--- src/rtl/reg_write_sequencer_pkg.sv ---
// Shared register-bank definitions for the writeback sequencer.
// Contents: address/data widths, the hard-wired zero register,
// the default queue depth and the queued {addr,data} payload type.
package reg_write_sequencer_pkg;

    localparam int unsigned ADDR_W    = 5;
    localparam int unsigned DATA_W    = 32;
    localparam int unsigned DEPTH_DEF = 4;

    localparam logic [ADDR_W-1:0] REG_ZERO = '0;

    // One pending register write
    typedef struct packed {
        logic [ADDR_W-1:0] addr;
        logic [DATA_W-1:0] data;
    } wb_entry_t;

endpackage

--- src/rtl/reg_write_sequencer_if.sv ---
// Writeback bus between the two producers / decode stage and the sequencer.
// master: producers + decode (drive requests, flush, read addresses)
// slave : sequencer (drives ready, bank write port, forwarding, status)
interface reg_write_sequencer_if
    import reg_write_sequencer_pkg::*;
#(
    parameter int unsigned DEPTH = DEPTH_DEF
);
    localparam int unsigned CNT_W = $clog2(DEPTH) + 1;

    logic              flush;
    logic              b_valid;
    logic              b_ready;
    logic [ADDR_W-1:0] b_addr;
    logic [DATA_W-1:0] b_data;
    logic              a_valid;
    logic              a_ready;
    logic [ADDR_W-1:0] a_addr;
    logic [DATA_W-1:0] a_data;
    logic [ADDR_W-1:0] aw;
    logic [DATA_W-1:0] datain;
    logic              reg_write;
    logic [ADDR_W-1:0] ar1;
    logic [ADDR_W-1:0] ar2;
    logic              fwd1_hit;
    logic [DATA_W-1:0] fwd1_data;
    logic              fwd2_hit;
    logic [DATA_W-1:0] fwd2_data;
    logic [CNT_W-1:0]  count;
    logic              empty;

    modport master (
        output flush, b_valid, b_addr, b_data, a_valid, a_addr, a_data, ar1, ar2,
        input  b_ready, a_ready, aw, datain, reg_write,
               fwd1_hit, fwd1_data, fwd2_hit, fwd2_data, count, empty
    );

    modport slave (
        input  flush, b_valid, b_addr, b_data, a_valid, a_addr, a_data, ar1, ar2,
        output b_ready, a_ready, aw, datain, reg_write,
               fwd1_hit, fwd1_data, fwd2_hit, fwd2_data, count, empty
    );

endinterface

--- src/rtl/reg_write_sequencer_wb_fifo.sv ---
// DEPTH-entry circular buffer of pending register writes.
// Ports: clk, rst_n; flush_i clears all entries; push0_i/push0_entry_i is the
// older of two same-cycle pushes, push1_i/push1_entry_i the younger; pop_i
// removes the head (head_o). count_o is the registered occupancy,
// count_nxt_c its next value. entries_o/valid_o list the stored entries in
// age order (index 0 = oldest) for forwarding.
module reg_write_sequencer_wb_fifo
    import reg_write_sequencer_pkg::*;
#(
    parameter int unsigned DEPTH = DEPTH_DEF
) (
    input  logic                     clk,
    input  logic                     rst_n,
    input  logic                     flush_i,
    input  logic                     push0_i,
    input  wb_entry_t                push0_entry_i,
    input  logic                     push1_i,
    input  wb_entry_t                push1_entry_i,
    input  logic                     pop_i,
    output wb_entry_t                head_o,
    output logic [$clog2(DEPTH):0]   count_o,
    output logic [$clog2(DEPTH):0]   count_nxt_c,
    output wb_entry_t                entries_o [DEPTH],
    output logic [DEPTH-1:0]         valid_o
);

    localparam int unsigned PTR_W = $clog2(DEPTH);
    localparam int unsigned CNT_W = PTR_W + 1;

    wb_entry_t        mem_q [DEPTH];
    logic [PTR_W-1:0] wr_ptr_q, wr_ptr_d;
    logic [PTR_W-1:0] rd_ptr_q, rd_ptr_d;
    logic [CNT_W-1:0] count_q,  count_d;

    // Pointer/occupancy next state; flush overrides everything
    always_comb begin
        wr_ptr_d = wr_ptr_q + PTR_W'(push0_i) + PTR_W'(push1_i);
        rd_ptr_d = rd_ptr_q + PTR_W'(pop_i);
        count_d  = count_q + CNT_W'(push0_i) + CNT_W'(push1_i) - CNT_W'(pop_i);
        if (flush_i) begin
            wr_ptr_d = '0;
            rd_ptr_d = '0;
            count_d  = '0;
        end
    end

    always_ff @(posedge clk or negedge rst_n) begin
        if (!rst_n) begin
            wr_ptr_q <= '0;
            rd_ptr_q <= '0;
            count_q  <= '0;
        end else begin
            wr_ptr_q <= wr_ptr_d;
            rd_ptr_q <= rd_ptr_d;
            count_q  <= count_d;
        end
    end

    // Storage: the younger push lands one slot after the older one
    always_ff @(posedge clk) begin
        if (!flush_i) begin
            if (push0_i) mem_q[wr_ptr_q] <= push0_entry_i;
            if (push1_i) mem_q[push0_i ? wr_ptr_q + PTR_W'(1) : wr_ptr_q] <= push1_entry_i;
        end
    end

    // Age-ordered view of the queue
    always_comb begin
        for (int unsigned i = 0; i < DEPTH; i++) begin
            entries_o[i] = mem_q[rd_ptr_q + PTR_W'(i)];
            valid_o[i]   = (CNT_W'(i) < count_q);
        end
    end

    assign head_o      = mem_q[rd_ptr_q];
    assign count_o     = count_q;
    assign count_nxt_c = count_d;

endmodule

--- src/rtl/reg_write_sequencer.sv ---
// Writer side of the 32x32 register bank write port.
// Accepts writes from the load path (B, older) and ALU path (A, younger),
// queues them in program order, issues at most one registered bank write
// per clock and forwards pending values to the two decode read ports.
// Ports: clk, rst_n (async, active-low); bus (slave modport) carrying the
// request handshakes, flush, bank write port (aw/datain/reg_write),
// read addresses with forwarding results, and count/empty status.
module reg_write_sequencer
    import reg_write_sequencer_pkg::*;
#(
    parameter int unsigned DEPTH = DEPTH_DEF
) (
    input  logic                  clk,
    input  logic                  rst_n,
    reg_write_sequencer_if.slave  bus
);

    localparam int unsigned CNT_W = $clog2(DEPTH) + 1;

    logic [CNT_W-1:0]  count;
    logic [CNT_W-1:0]  count_nxt;
    logic [CNT_W-1:0]  free;
    logic              pop;
    logic              b_ready;
    logic              a_ready;
    logic              push_b;
    logic              push_a;
    wb_entry_t         head;
    wb_entry_t         entries [DEPTH];
    logic [DEPTH-1:0]  valid;

    logic [ADDR_W-1:0] aw_q, aw_d;
    logic [DATA_W-1:0] datain_q, datain_d;
    logic              reg_write_q, reg_write_d;
    logic              empty_q, empty_d;

    logic              fwd1_hit, fwd2_hit;
    logic [DATA_W-1:0] fwd1_data, fwd2_data;

    // Head drains every cycle the queue holds anything, unless flushed
    assign pop  = (count != '0) && !bus.flush;
    assign free = CNT_W'(DEPTH) - count + CNT_W'(pop);

    // A needs room behind a concurrent B request, since B is older
    always_comb begin
        b_ready = 1'b0;
        a_ready = 1'b0;
        if (!bus.flush) begin
            b_ready = (free >= CNT_W'(1));
            a_ready = bus.b_valid ? (free >= CNT_W'(2)) : (free >= CNT_W'(1));
        end
    end

    // Writes to the zero register are handshaken but never stored
    assign push_b = bus.b_valid && b_ready && (bus.b_addr != REG_ZERO);
    assign push_a = bus.a_valid && a_ready && (bus.a_addr != REG_ZERO);

    reg_write_sequencer_wb_fifo #(
        .DEPTH (DEPTH)
    ) u_wb_fifo (
        .clk           (clk),
        .rst_n         (rst_n),
        .flush_i       (bus.flush),
        .push0_i       (push_b),
        .push0_entry_i ({bus.b_addr, bus.b_data}),
        .push1_i       (push_a),
        .push1_entry_i ({bus.a_addr, bus.a_data}),
        .pop_i         (pop),
        .head_o        (head),
        .count_o       (count),
        .count_nxt_c   (count_nxt),
        .entries_o     (entries),
        .valid_o       (valid)
    );

    // Output stage: one-cycle write pulse per popped entry, address/data hold otherwise
    always_comb begin
        aw_d        = aw_q;
        datain_d    = datain_q;
        reg_write_d = 1'b0;
        if (pop) begin
            aw_d        = head.addr;
            datain_d    = head.data;
            reg_write_d = 1'b1;
        end
        empty_d = (count_nxt == '0) && !reg_write_d;
    end

    always_ff @(posedge clk or negedge rst_n) begin
        if (!rst_n) begin
            aw_q        <= '0;
            datain_q    <= '0;
            reg_write_q <= 1'b0;
            empty_q     <= 1'b1;
        end else begin
            aw_q        <= aw_d;
            datain_q    <= datain_d;
            reg_write_q <= reg_write_d;
            empty_q     <= empty_d;
        end
    end

    // Forwarding: scan oldest (output stage) to youngest so the last match wins
    always_comb begin
        fwd1_hit  = 1'b0;
        fwd1_data = '0;
        fwd2_hit  = 1'b0;
        fwd2_data = '0;
        if (reg_write_q && (aw_q == bus.ar1)) begin
            fwd1_hit  = 1'b1;
            fwd1_data = datain_q;
        end
        if (reg_write_q && (aw_q == bus.ar2)) begin
            fwd2_hit  = 1'b1;
            fwd2_data = datain_q;
        end
        for (int unsigned i = 0; i < DEPTH; i++) begin
            if (valid[i] && (entries[i].addr == bus.ar1)) begin
                fwd1_hit  = 1'b1;
                fwd1_data = entries[i].data;
            end
            if (valid[i] && (entries[i].addr == bus.ar2)) begin
                fwd2_hit  = 1'b1;
                fwd2_data = entries[i].data;
            end
        end
        if (bus.ar1 == REG_ZERO) begin
            fwd1_hit  = 1'b0;
            fwd1_data = '0;
        end
        if (bus.ar2 == REG_ZERO) begin
            fwd2_hit  = 1'b0;
            fwd2_data = '0;
        end
    end

    assign bus.b_ready   = b_ready;
    assign bus.a_ready   = a_ready;
    assign bus.aw        = aw_q;
    assign bus.datain    = datain_q;
    assign bus.reg_write = reg_write_q;
    assign bus.fwd1_hit  = fwd1_hit;
    assign bus.fwd1_data = fwd1_data;
    assign bus.fwd2_hit  = fwd2_hit;
    assign bus.fwd2_data = fwd2_data;
    assign bus.count     = count;
    assign bus.empty     = empty_q;

endmodule
--- src/flat_wrapper.sv ---
// flat-port wrapper written by rule: the top's interface ports become plain ports
module reg_write_sequencer_flat import reg_write_sequencer_pkg::*;
#(
    parameter int unsigned DEPTH = DEPTH_DEF
)
  (clk, rst_n, bus_flush, bus_b_valid, bus_b_addr, bus_b_data, bus_a_valid, bus_a_addr, bus_a_data, bus_ar1, bus_ar2, bus_b_ready, bus_a_ready, bus_aw, bus_datain, bus_reg_write, bus_fwd1_hit, bus_fwd1_data, bus_fwd2_hit, bus_fwd2_data, bus_count, bus_empty);
  reg_write_sequencer_if #(.DEPTH(DEPTH)) bus_i ();
  input  logic clk;
  input  logic rst_n;
  input wire logic [$bits(bus_i.flush)-1:0] bus_flush;
  input wire logic [$bits(bus_i.b_valid)-1:0] bus_b_valid;
  input wire logic [$bits(bus_i.b_addr)-1:0] bus_b_addr;
  input wire logic [$bits(bus_i.b_data)-1:0] bus_b_data;
  input wire logic [$bits(bus_i.a_valid)-1:0] bus_a_valid;
  input wire logic [$bits(bus_i.a_addr)-1:0] bus_a_addr;
  input wire logic [$bits(bus_i.a_data)-1:0] bus_a_data;
  input wire logic [$bits(bus_i.ar1)-1:0] bus_ar1;
  input wire logic [$bits(bus_i.ar2)-1:0] bus_ar2;
  output wire logic [$bits(bus_i.b_ready)-1:0] bus_b_ready;
  output wire logic [$bits(bus_i.a_ready)-1:0] bus_a_ready;
  output wire logic [$bits(bus_i.aw)-1:0] bus_aw;
  output wire logic [$bits(bus_i.datain)-1:0] bus_datain;
  output wire logic [$bits(bus_i.reg_write)-1:0] bus_reg_write;
  output wire logic [$bits(bus_i.fwd1_hit)-1:0] bus_fwd1_hit;
  output wire logic [$bits(bus_i.fwd1_data)-1:0] bus_fwd1_data;
  output wire logic [$bits(bus_i.fwd2_hit)-1:0] bus_fwd2_hit;
  output wire logic [$bits(bus_i.fwd2_data)-1:0] bus_fwd2_data;
  output wire logic [$bits(bus_i.count)-1:0] bus_count;
  output wire logic [$bits(bus_i.empty)-1:0] bus_empty;
  assign bus_i.flush = bus_flush;
  assign bus_i.b_valid = bus_b_valid;
  assign bus_i.b_addr = bus_b_addr;
  assign bus_i.b_data = bus_b_data;
  assign bus_i.a_valid = bus_a_valid;
  assign bus_i.a_addr = bus_a_addr;
  assign bus_i.a_data = bus_a_data;
  assign bus_i.ar1 = bus_ar1;
  assign bus_i.ar2 = bus_ar2;
  assign bus_b_ready = bus_i.b_ready;
  assign bus_a_ready = bus_i.a_ready;
  assign bus_aw = bus_i.aw;
  assign bus_datain = bus_i.datain;
  assign bus_reg_write = bus_i.reg_write;
  assign bus_fwd1_hit = bus_i.fwd1_hit;
  assign bus_fwd1_data = bus_i.fwd1_data;
  assign bus_fwd2_hit = bus_i.fwd2_hit;
  assign bus_fwd2_data = bus_i.fwd2_data;
  assign bus_count = bus_i.count;
  assign bus_empty = bus_i.empty;
  reg_write_sequencer #(.DEPTH(DEPTH)) u_core (.clk(clk), .rst_n(rst_n), .bus(bus_i));
endmodule
--- config.mk ---
export PLATFORM = asap7
export DESIGN_NAME = reg_write_sequencer_flat
export DESIGN_NICKNAME = d
export VERILOG_FILES = /design/src/rtl/reg_write_sequencer_pkg.sv /design/src/rtl/reg_write_sequencer_if.sv /design/src/rtl/reg_write_sequencer_wb_fifo.sv /design/src/rtl/reg_write_sequencer.sv /design/src/flat_wrapper.sv
export SDC_FILE = /design/constraint.sdc
export NUM_CORES = 1
export LEC_CHECK = 0
export BUFFER_PORTS_ARGS = -buffer_cell BUFx2_ASAP7_75t_R
export CORE_MARGIN = 1.2
export CORE_UTILIZATION = 55
export CORNER = TC
export DETAILED_ROUTE_END_ITERATION = 7
export PLACE_DENSITY = 0.82
export RECOVER_POWER = 100
export SKIP_LAST_GASP = 1
export SYNTH_ARGS = -nofsm -noshare
export SYNTH_HDL_FRONTEND = slang
export SYNTH_SLANG_ARGS = --single-unit
--- constraint.sdc ---
# times in ps, capacitances in fF
create_clock -name clk -period 543 [get_ports clk]
set_clock_uncertainty 15 [all_clocks]
set_input_delay 108.6 -clock clk [delete_from_list [all_inputs] [get_ports clk]]
set_output_delay 108.6 -clock clk [all_outputs]
set_load 2 [all_outputs]
==> results of run 1 <==
## metrics by stage
stage	worst slack, ps	util, %
after floorplan	18.37	-
after global placement	-7.770	59.49
after detailed placement	-11.11	59.49
after CTS	-89.31	62.92
after global routing	-109.5	64.65
final	-101.3	64.65
## logic make-up after synthesis
logic type	count (synthesis)	synth area share, %
other cells	1	0.01602
fa+ha+maj	3	0.2242
flops	194	22.19
simple gates	589	19.47
compound gates	1042	47.89
xor+xnor	10	0.5873
buf+inv	414	9.631
## routing by layer
layer | vias up | track usage [%] | share of wire [%]
M1 | 8673 | - | -
M2 | 13060 | 35.69 | 30
M3 | 3014 | 30.16 | 45
M4 | 365 | 7.834 | 20
M5 | 29 | 3.815 | 3.8
M6 | 2 | 0.1297 | 0.19
M7 | - | 0 | 0.034
## registers in the layout, indices dropped and copies added, names as in the netlist
signal,count
u_core.bus.datain,32
u_core.bus.reg_write,1
u_core.u_wb_fifo.mem_q,148
u_core.u_wb_fifo.count_o,3
u_core.u_wb_fifo.rd_ptr_q,2
u_core.bus.empty,1
u_core.bus.aw,5
u_core.u_wb_fifo.wr_ptr_q,2
## synth_stat cells (36+ instances only)
library cell / count / area (µm²)
DFFHQNx1: 148 / 43.16
BUFx3: 40 / 3.499
OAI21x1: 36 / 4.199
INVx1: 174 / 7.611
NAND2x1: 223 / 19.51
AO221x1: 80 / 11.66
DFFASRHQNx1: 46 / 17.44
OR3x1: 45 / 3.937
BUFx2: 187 / 13.63
NOR2x1: 117 / 10.24
OA21x2: 203 / 20.72
OR2x2: 40 / 3.499
AO21x1: 240 / 21.00
OA211x2: 167 / 19.48
OA22x2: 61 / 8.894
AO32x1: 68 / 7.932
OA31x2: 64 / 14.00
AO22x1: 41 / 5.380
AO211x2: 64 / 14.93
AND2x2: 102 / 8.923
## area by class of cell
type                            instances  area [µm²]  area share, %
Multi-Input combinational cell       1647       188.1          59.92
Sequential cell                       194       60.59          19.31
Timing Repair Buffer                  401       42.27          13.47
Inverter                              176       7.757          2.472
Clock buffer                           26       7.232          2.304
Tap cell                              162       4.724          1.505
Tie cell                               46       2.012         0.6411
Clock inverter                          6       1.064         0.3392
Timing Repair inverter                  2      0.1166        0.03717
## where the power goes
| part | leakage (nW) | internal (mW) | switching, mW |
|---|---|---|---|
| Clock | 12.1 | 0.289 | 0.188 |
| Combinational | 249 | 1.44 | 1.60 |
| Sequential | 42.3 | 0.809 | 0.228 |
| Total | 303 | 2.54 | 2.01 |
## worst paths after layout
kind	startpoint	cells past startpoint	end
min in group clk	bus_flush	2	u_core.u_wb_fifo.wr_ptr_q[1]$_DFF_PN0_
worst min-delay path	rst_n	1	u_core.u_wb_fifo.wr_ptr_q[0]$_DFF_PN0_
worst max-delay path	u_core.u_wb_fifo.rd_ptr_q[0]$_DFF_PN0_	13	bus_fwd2_data[29]
worst max register to register	u_core.u_wb_fifo.count_o[2]$_DFF_PN0_	11	u_core.u_wb_fifo.mem_q[1][24]$_DFFE_PP_
max in group asynchronous	rst_n	2	u_core.bus.datain[26]$_DFFE_PN0P_
worst min register to register	u_core.u_wb_fifo.mem_q[1][7]$_DFFE_PP_	2	u_core.u_wb_fifo.mem_q[1][7]$_DFFE_PP_
## timing repair
item | in CTS | in global routing
pin swaps | 37 | 81
gates resized for setup | 142 | 117
gates cloned | 25 | 23
hold buffers | 0 | 0
setup buffers | 18 | 34
endpoints found under the setup margin | 66 | 66
==> impl_metrics.yaml, run 1 <==
die:
  die_w_um: 24.68
  die-area_um2: 609.3
  rows: 81
  start_util_pct: 56.26
  pin_count: 199
  die_y_um: 24.68
  core_area_um2: 485.4
logic_synthesis:
  synth_area_per_cell_um2: 0.1212
  synthFlopType: "DFFHQNx1"
  async_flop_share_pct: 23.71
  synthCells: 2253
  ys_types: 42
  yosysSeqAreaShare_pct: 22.19
  ys_seq_elements: 194
  syn_area_um2: 273.1
  yosysWarnings: 1
outcome:
  violations: "slew limit, setup timing"
  outcome: "complete, but fails checks"
finish:
  final_area_um2: 313.8
  fin_cells: 2660
  area_growth_pct: 14.91
  layout_commonest_cell: "AO21x1"
  diodes: 0
  layout_common_cells: "AO21x1 (239), NAND2x1 (215), OA21x2 (203), INVx1 (174), OA211x2 (167)"
  nFillCells: 2212
  drive_above_1_share_pct: 47.56
  final_nets: 2577
global_routing:
  grt_pass1_vias: 21130
  grt_pass1_wl_mm: 12.18
  grt_remaining_overflow: 0
  grt_usage_pct: 15.80
  grt_max_degree: 99
placement:
  dpl.cell_count: 2532
  postPlaceCellArea_um2: 288.7
  port_buffers: 198
  dp_hpwl_mm: 5.941
  gp_congestion: 0.6396
cts:
  htree_levels: 4
  numCtsBuffers: 17
  clock_path_buffers: 2
  clock-root-buffer: "BUFx8"
  tritoncts: "done"
  clk_latency_ps: 87
  cts.sinks: 194
  clkTransAtPathRegs_ps: 16
worst_setup_path:
  slowest_delay_ps: 57
  cp-start-kind: "flip-flop"
  critical_path.cell_chain: "BUFx3 > BUFx6f > BUFx12f > OA211x2 > OR3x1 > BUFx3 > BUFx3 > AOI22x1 > AND4x1 > BUFx6f > AO22x1 > AO32x1 > BUFx3"
  slowest_stage: "DFFASRHQNx1"
  worstPathMaxFanout: 33
  critPathKind: "flip-flop to output pin"
  worstPathArrival_ps: 521
  cp-end-kind: "output pin"
  path_delay_family: "buffers and inverters"
  crit_buf_inv: 7
  crit_path_frequent_cell: "BUFx3"
  cp_data_required_time_ps: 419
  r2r_slack_ps: -8
timing:
  worst_hold_slack_ps: 15.11
  min_period_ps: 644.3
  tns_ps: -6026
  fin_crit_sh_pct: 118.7
  rsz0062_at_grt: "yes"
  setup_ws_ps: -101.3
  hold_viol_final: 0
  tightest_slew_ps: 368.4
  fmax_mhz: 1552
  finalSetupViolCount: 78
  slew_headroom_pct: -15.11
  drv_slew: 71
power:
  leakage_nw: 302.9
  total_power_mw: 4.555
  vdd_drop_max_v: 0.005916
  powerDensity_nw_per_um2: 14510
detailed_routing:
  m2Wirelength_mm: 2.695
  avgViaCountPerCell: 9.454
  wl_per_cell_um: 3.358
  drcViolationCount: 0
  routed_wl_mm: 8.933
  drt_iter0_markers: 967
  vias: 25150
  drt_pass1_iterations: 5
  ant_nets: 0
  m4_length_mm: 1.814
  wl_m3_mm: 4.058
flow_run:
  cap_violations: 0
min_path:
  hp-class: "primary input to async pin"
Power figures use the tool's default switching activity.
==> run 2: changes to the inputs <==
Settings changed: ABC_AREA from default to 1.
Clock period 543 ps to 810 ps, I/O delays scaled along.
==> run 2 against run 1 <==
  * The run ends with slew limit unresolved
  * Worst setup slack better by 110 ps
  * Synthesized cell count increased by 22%
  * Via count down 1.8%
  * Critical path depth stayed put
  * Highest routed layer is now M5
  * Sequential power down 32%
  * Register-to-register slack better by 170 ps
  * Total power decreased by 28%
  * Combinational power is 25% lower
  * Area after synthesis rose by 9.4%
  * Clock-buffer cell count decreased by 8
  * Worst hold slack better by 25 ps
  * Die area grew 8.5%
==> impl_metrics.yaml, run 2 <==
logic_synthesis:
  synth_comb_area_leader: "compound AO/OA/AOI/OAI gates"
  synth_area_per_cell_um2: 0.1088
  synthSimpleGateAreaFrac_pct: 29.66
  synth.most_common_cell: "OAI21x1"
  synth_xor_area_share_pct: 1.450
  ys_top_cells_by_count: "OAI21x1 (399), AO21x1 (343), AND2x2 (335)"
  synthTopCellsByArea: "OAI21x1 (16%), DFFHQNx1 (14%), AOI21x1 (12%)"
  synth_top_area_share_pct: 15.58
  syn_area_um2: 298.7
  synthCells: 2745
  ys_seq_elements: 194
  synth_compound_area_share_pct: 39.35
  synth_fa_ha_area_share_pct: 0.2050
  ys_types: 33
  yosysWarnings: 1
  yosysSeqAreaShare_pct: 20.28
  synthFlopType: "DFFHQNx1"
  async_flop_share_pct: 23.71
  yosysTopAreaCell: "OAI21x1"
power:
  power_frac_seq_pct: 21.7
  leakage_nw: 287.6
  vdd_drop_max_v: 0.004195
  power.internal_mw: 1.623
  clock_power_share_pct: 9.1
  pwr-share-comb_pct: 69.2
  p_switching_mw: 1.655
  powerDensity_nw_per_um2: 10320
  switching_share_pct: 50.48
worst_setup_path:
  cp_data_required_time_ps: 633
  critPathCapture: "bus_fwd1_data[18]"
  cp-start-kind: "flip-flop"
  worstPathMaxFanout: 40
  worst_r2r_path_depth: 10
  r2r-end: "u_core.u_wb_fifo.mem_q[1][17]$_DFFE_PP_"
  startpoint: "u_core.u_wb_fifo.rd_ptr_q[0]$_DFF_PN0_"
  cp-end-kind: "output pin"
  r2r-start: "u_core.u_wb_fifo.count_o[1]$_DFF_PN0_"
  crit_buf_inv: 4
  critPathKind: "flip-flop to output pin"
  r2r_slack_ps: 158
  path_delay_family: "buffers and inverters"
  slowest_stage: "DFFASRHQNx1"
  worstPathArrival_ps: 621
  critical_path.cell_chain: "BUFx4 > NAND2x1 > AO21x1 > INVx1 > OAI21x1 > AOI21x1 > NAND2x1 > NOR2x1 > BUFx10 > AND2x2 > OAI21x1 > AOI21x1 > BUFx2"
  critical_path_depth: 13
  slowest_delay_ps: 89
finish:
  multi_input_area_um2: 211.1
  fin_cells: 3024
  drive_above_1_share_pct: 24.91
  diodes: 0
  final_util_pct: 59.61
  final_nets: 2933
  final-seq-area_um2: 60.59
  largest_register_ffs: 148
  layout_commonest_cell: "OAI21x1"
  top_register: "u_core.u_wb_fifo.mem_q"
  layout_common_cells: "OAI21x1 (399), AO21x1 (343), AND2x2 (335), NOR2x1 (322), AOI21x1 (310)"
  nFillCells: 2717
  area_growth_pct: 6.345
detailed_routing:
  ant_nets: 0
  vias: 24700
  wl_per_cell_um: 2.644
  drcViolationCount: 0
  m4_length_mm: 1.396
  avgViaCountPerCell: 8.168
  m2Wirelength_mm: 3.013
  routed_wl_mm: 7.995
  wl_m3_mm: 3.370
  drt_iter0_markers: 573
  drt_pass1_iterations: 4
cts:
  hold_buffers: 0
  numCtsBuffers: 17
  htree_levels: 4
  clkTransAtPathRegs_ps: 16
  clock_path_buffers: 2
  clk_latency_ps: 85
  clock-root-buffer: "BUFx8"
  tritoncts: "done"
  cts.sinks: 194
flow_run:
  cap_violations: 0
global_routing:
  grt_usage_pct: 14.16
  grt_max_degree: 130
  grt_remaining_overflow: 0
  grt_pass1_vias: 21320
  grt_pass1_wl_mm: 12.03
placement:
  gp_congestion: 0.6443
  dpl.cell_count: 2992
  port_buffers: 198
  dp_hpwl_mm: 6.166
  dp_slack_ps: 119.5
die:
  die_y_um: 25.71
  die_w_um: 25.71
  rows: 85
  start_util_pct: 56.06
  pin_count: 199
  core_area_um2: 532.9
  die-area_um2: 660.7
timing:
  fmax_mhz: 1254
  drv_slew: 74
  min_period_ps: 797.7
  tns_ps: 0
  fin_crit_sh_pct: 98.48
  slew_headroom_pct: -45.12
  hold_viol_final: 0
  setup_ws_ps: 12.30
  rsz0062_at_grt: "no"
  tightest_slew_ps: 464.4
  finalSetupViolCount: 0
outcome:
  outcome: "complete, but fails checks"
  violations: "slew limit"
min_path:
  hp-class: "flip-flop to flip-flop"
  holdCritStartpoint: "u_core.u_wb_fifo.mem_q[2][14]$_DFFE_PP_"
-- run 2: cell types whose count changed in the layout (fill, tap and decap cells not counted), sizes merged, moves of 64 or more --
cell / change
AND2: +230
OAI21: +363
OA211: -167
AO221: -80
AOI21: +303
OA21: -159
AND3: +83
OA31: -64
AO21: +103
BUF: -156
NOR2: +207
AO32: -68
AO211: -64
-- run 2: metal layers --
metal / track usage (%) / share of wire, % / vias up
M1: - / - / 9170
M2: 36.54 / 38 / 13160
M3: 24.14 / 42 / 2184
M4: 6.344 / 17 / 189
M5: 2.744 / 2.7 / 0
M6: 0 / 0 / 0
M7: 0 / 0 / -
-- run 2: worst min path at each step --
| stage | cells past startpoint | slack (ps) | to |
|---|---|---|---|
| 6_report | 1 | 40 | u_core.u_wb_fifo.mem_q[2][14]$_DFFE_PP_ |
| 5_1_grt | 1 | 41 | u_core.u_wb_fifo.mem_q[2][9]$_DFFE_PP_ |
| 4_1_cts | 1 | 39 | u_core.u_wb_fifo.mem_q[2][14]$_DFFE_PP_ |
| 3_5_place_dp | 1 | 39 | u_core.u_wb_fifo.mem_q[2][14]$_DFFE_PP_ |
| 3_3_place_gp | 1 | 38 | u_core.u_wb_fifo.mem_q[2][14]$_DFFE_PP_ |
| 2_1_floorplan | 1 | 37 | u_core.u_wb_fifo.mem_q[2][14]$_DFFE_PP_ |
-- run 2: per-stage QoR --
stage	hold slack, ps	power [mW]	cell area [µm²]
after floorplan	36.51	2.631	300.7
after global placement	38.49	2.899	308.8
after detailed placement	39.30	2.942	308.8
after CTS	39.28	3.238	318.0
after global routing	41.15	3.371	317.7
final	39.68	3.279	317.7
-- run 2: final cells by class --
cell class / instances / area share [%]
Multi-Input combinational cell: 2112 / 66.45
Sequential cell: 194 / 19.07
Timing Repair Buffer: 253 / 6.352
Inverter: 217 / 3.047
Clock buffer: 18 / 1.694
Tap cell: 170 / 1.560
Clock inverter: 14 / 1.189
Tie cell: 46 / 0.6333
-- run 2: power by group through the flow --
stage,registers [mW],logic [mW],clock network (mW)
after floorplan,0.672,1.96,0
after global placement,0.709,2.19,0
after detailed placement,0.715,2.23,0
after CTS,0.705,2.23,0.299
after global routing,0.718,2.35,0.307
final,0.711,2.27,0.299
-- run 2: cell families after synthesis --
| logic type | Yosys count |
|---|---|
| buffers and inverters | 438 |
| and+or+nand+nor | 984 |
| DFF | 194 |
| xor gates and xnor gates | 27 |
| other | 1 |
| AOI/OAI and AO/OA | 1098 |
| adders and majority gates | 3 |
-- run 2: timing repair --
item,4_1_cts,5_1_grt
resized for setup,0,1
endpoints found under the setup margin,0,7
setup buffers,0,0
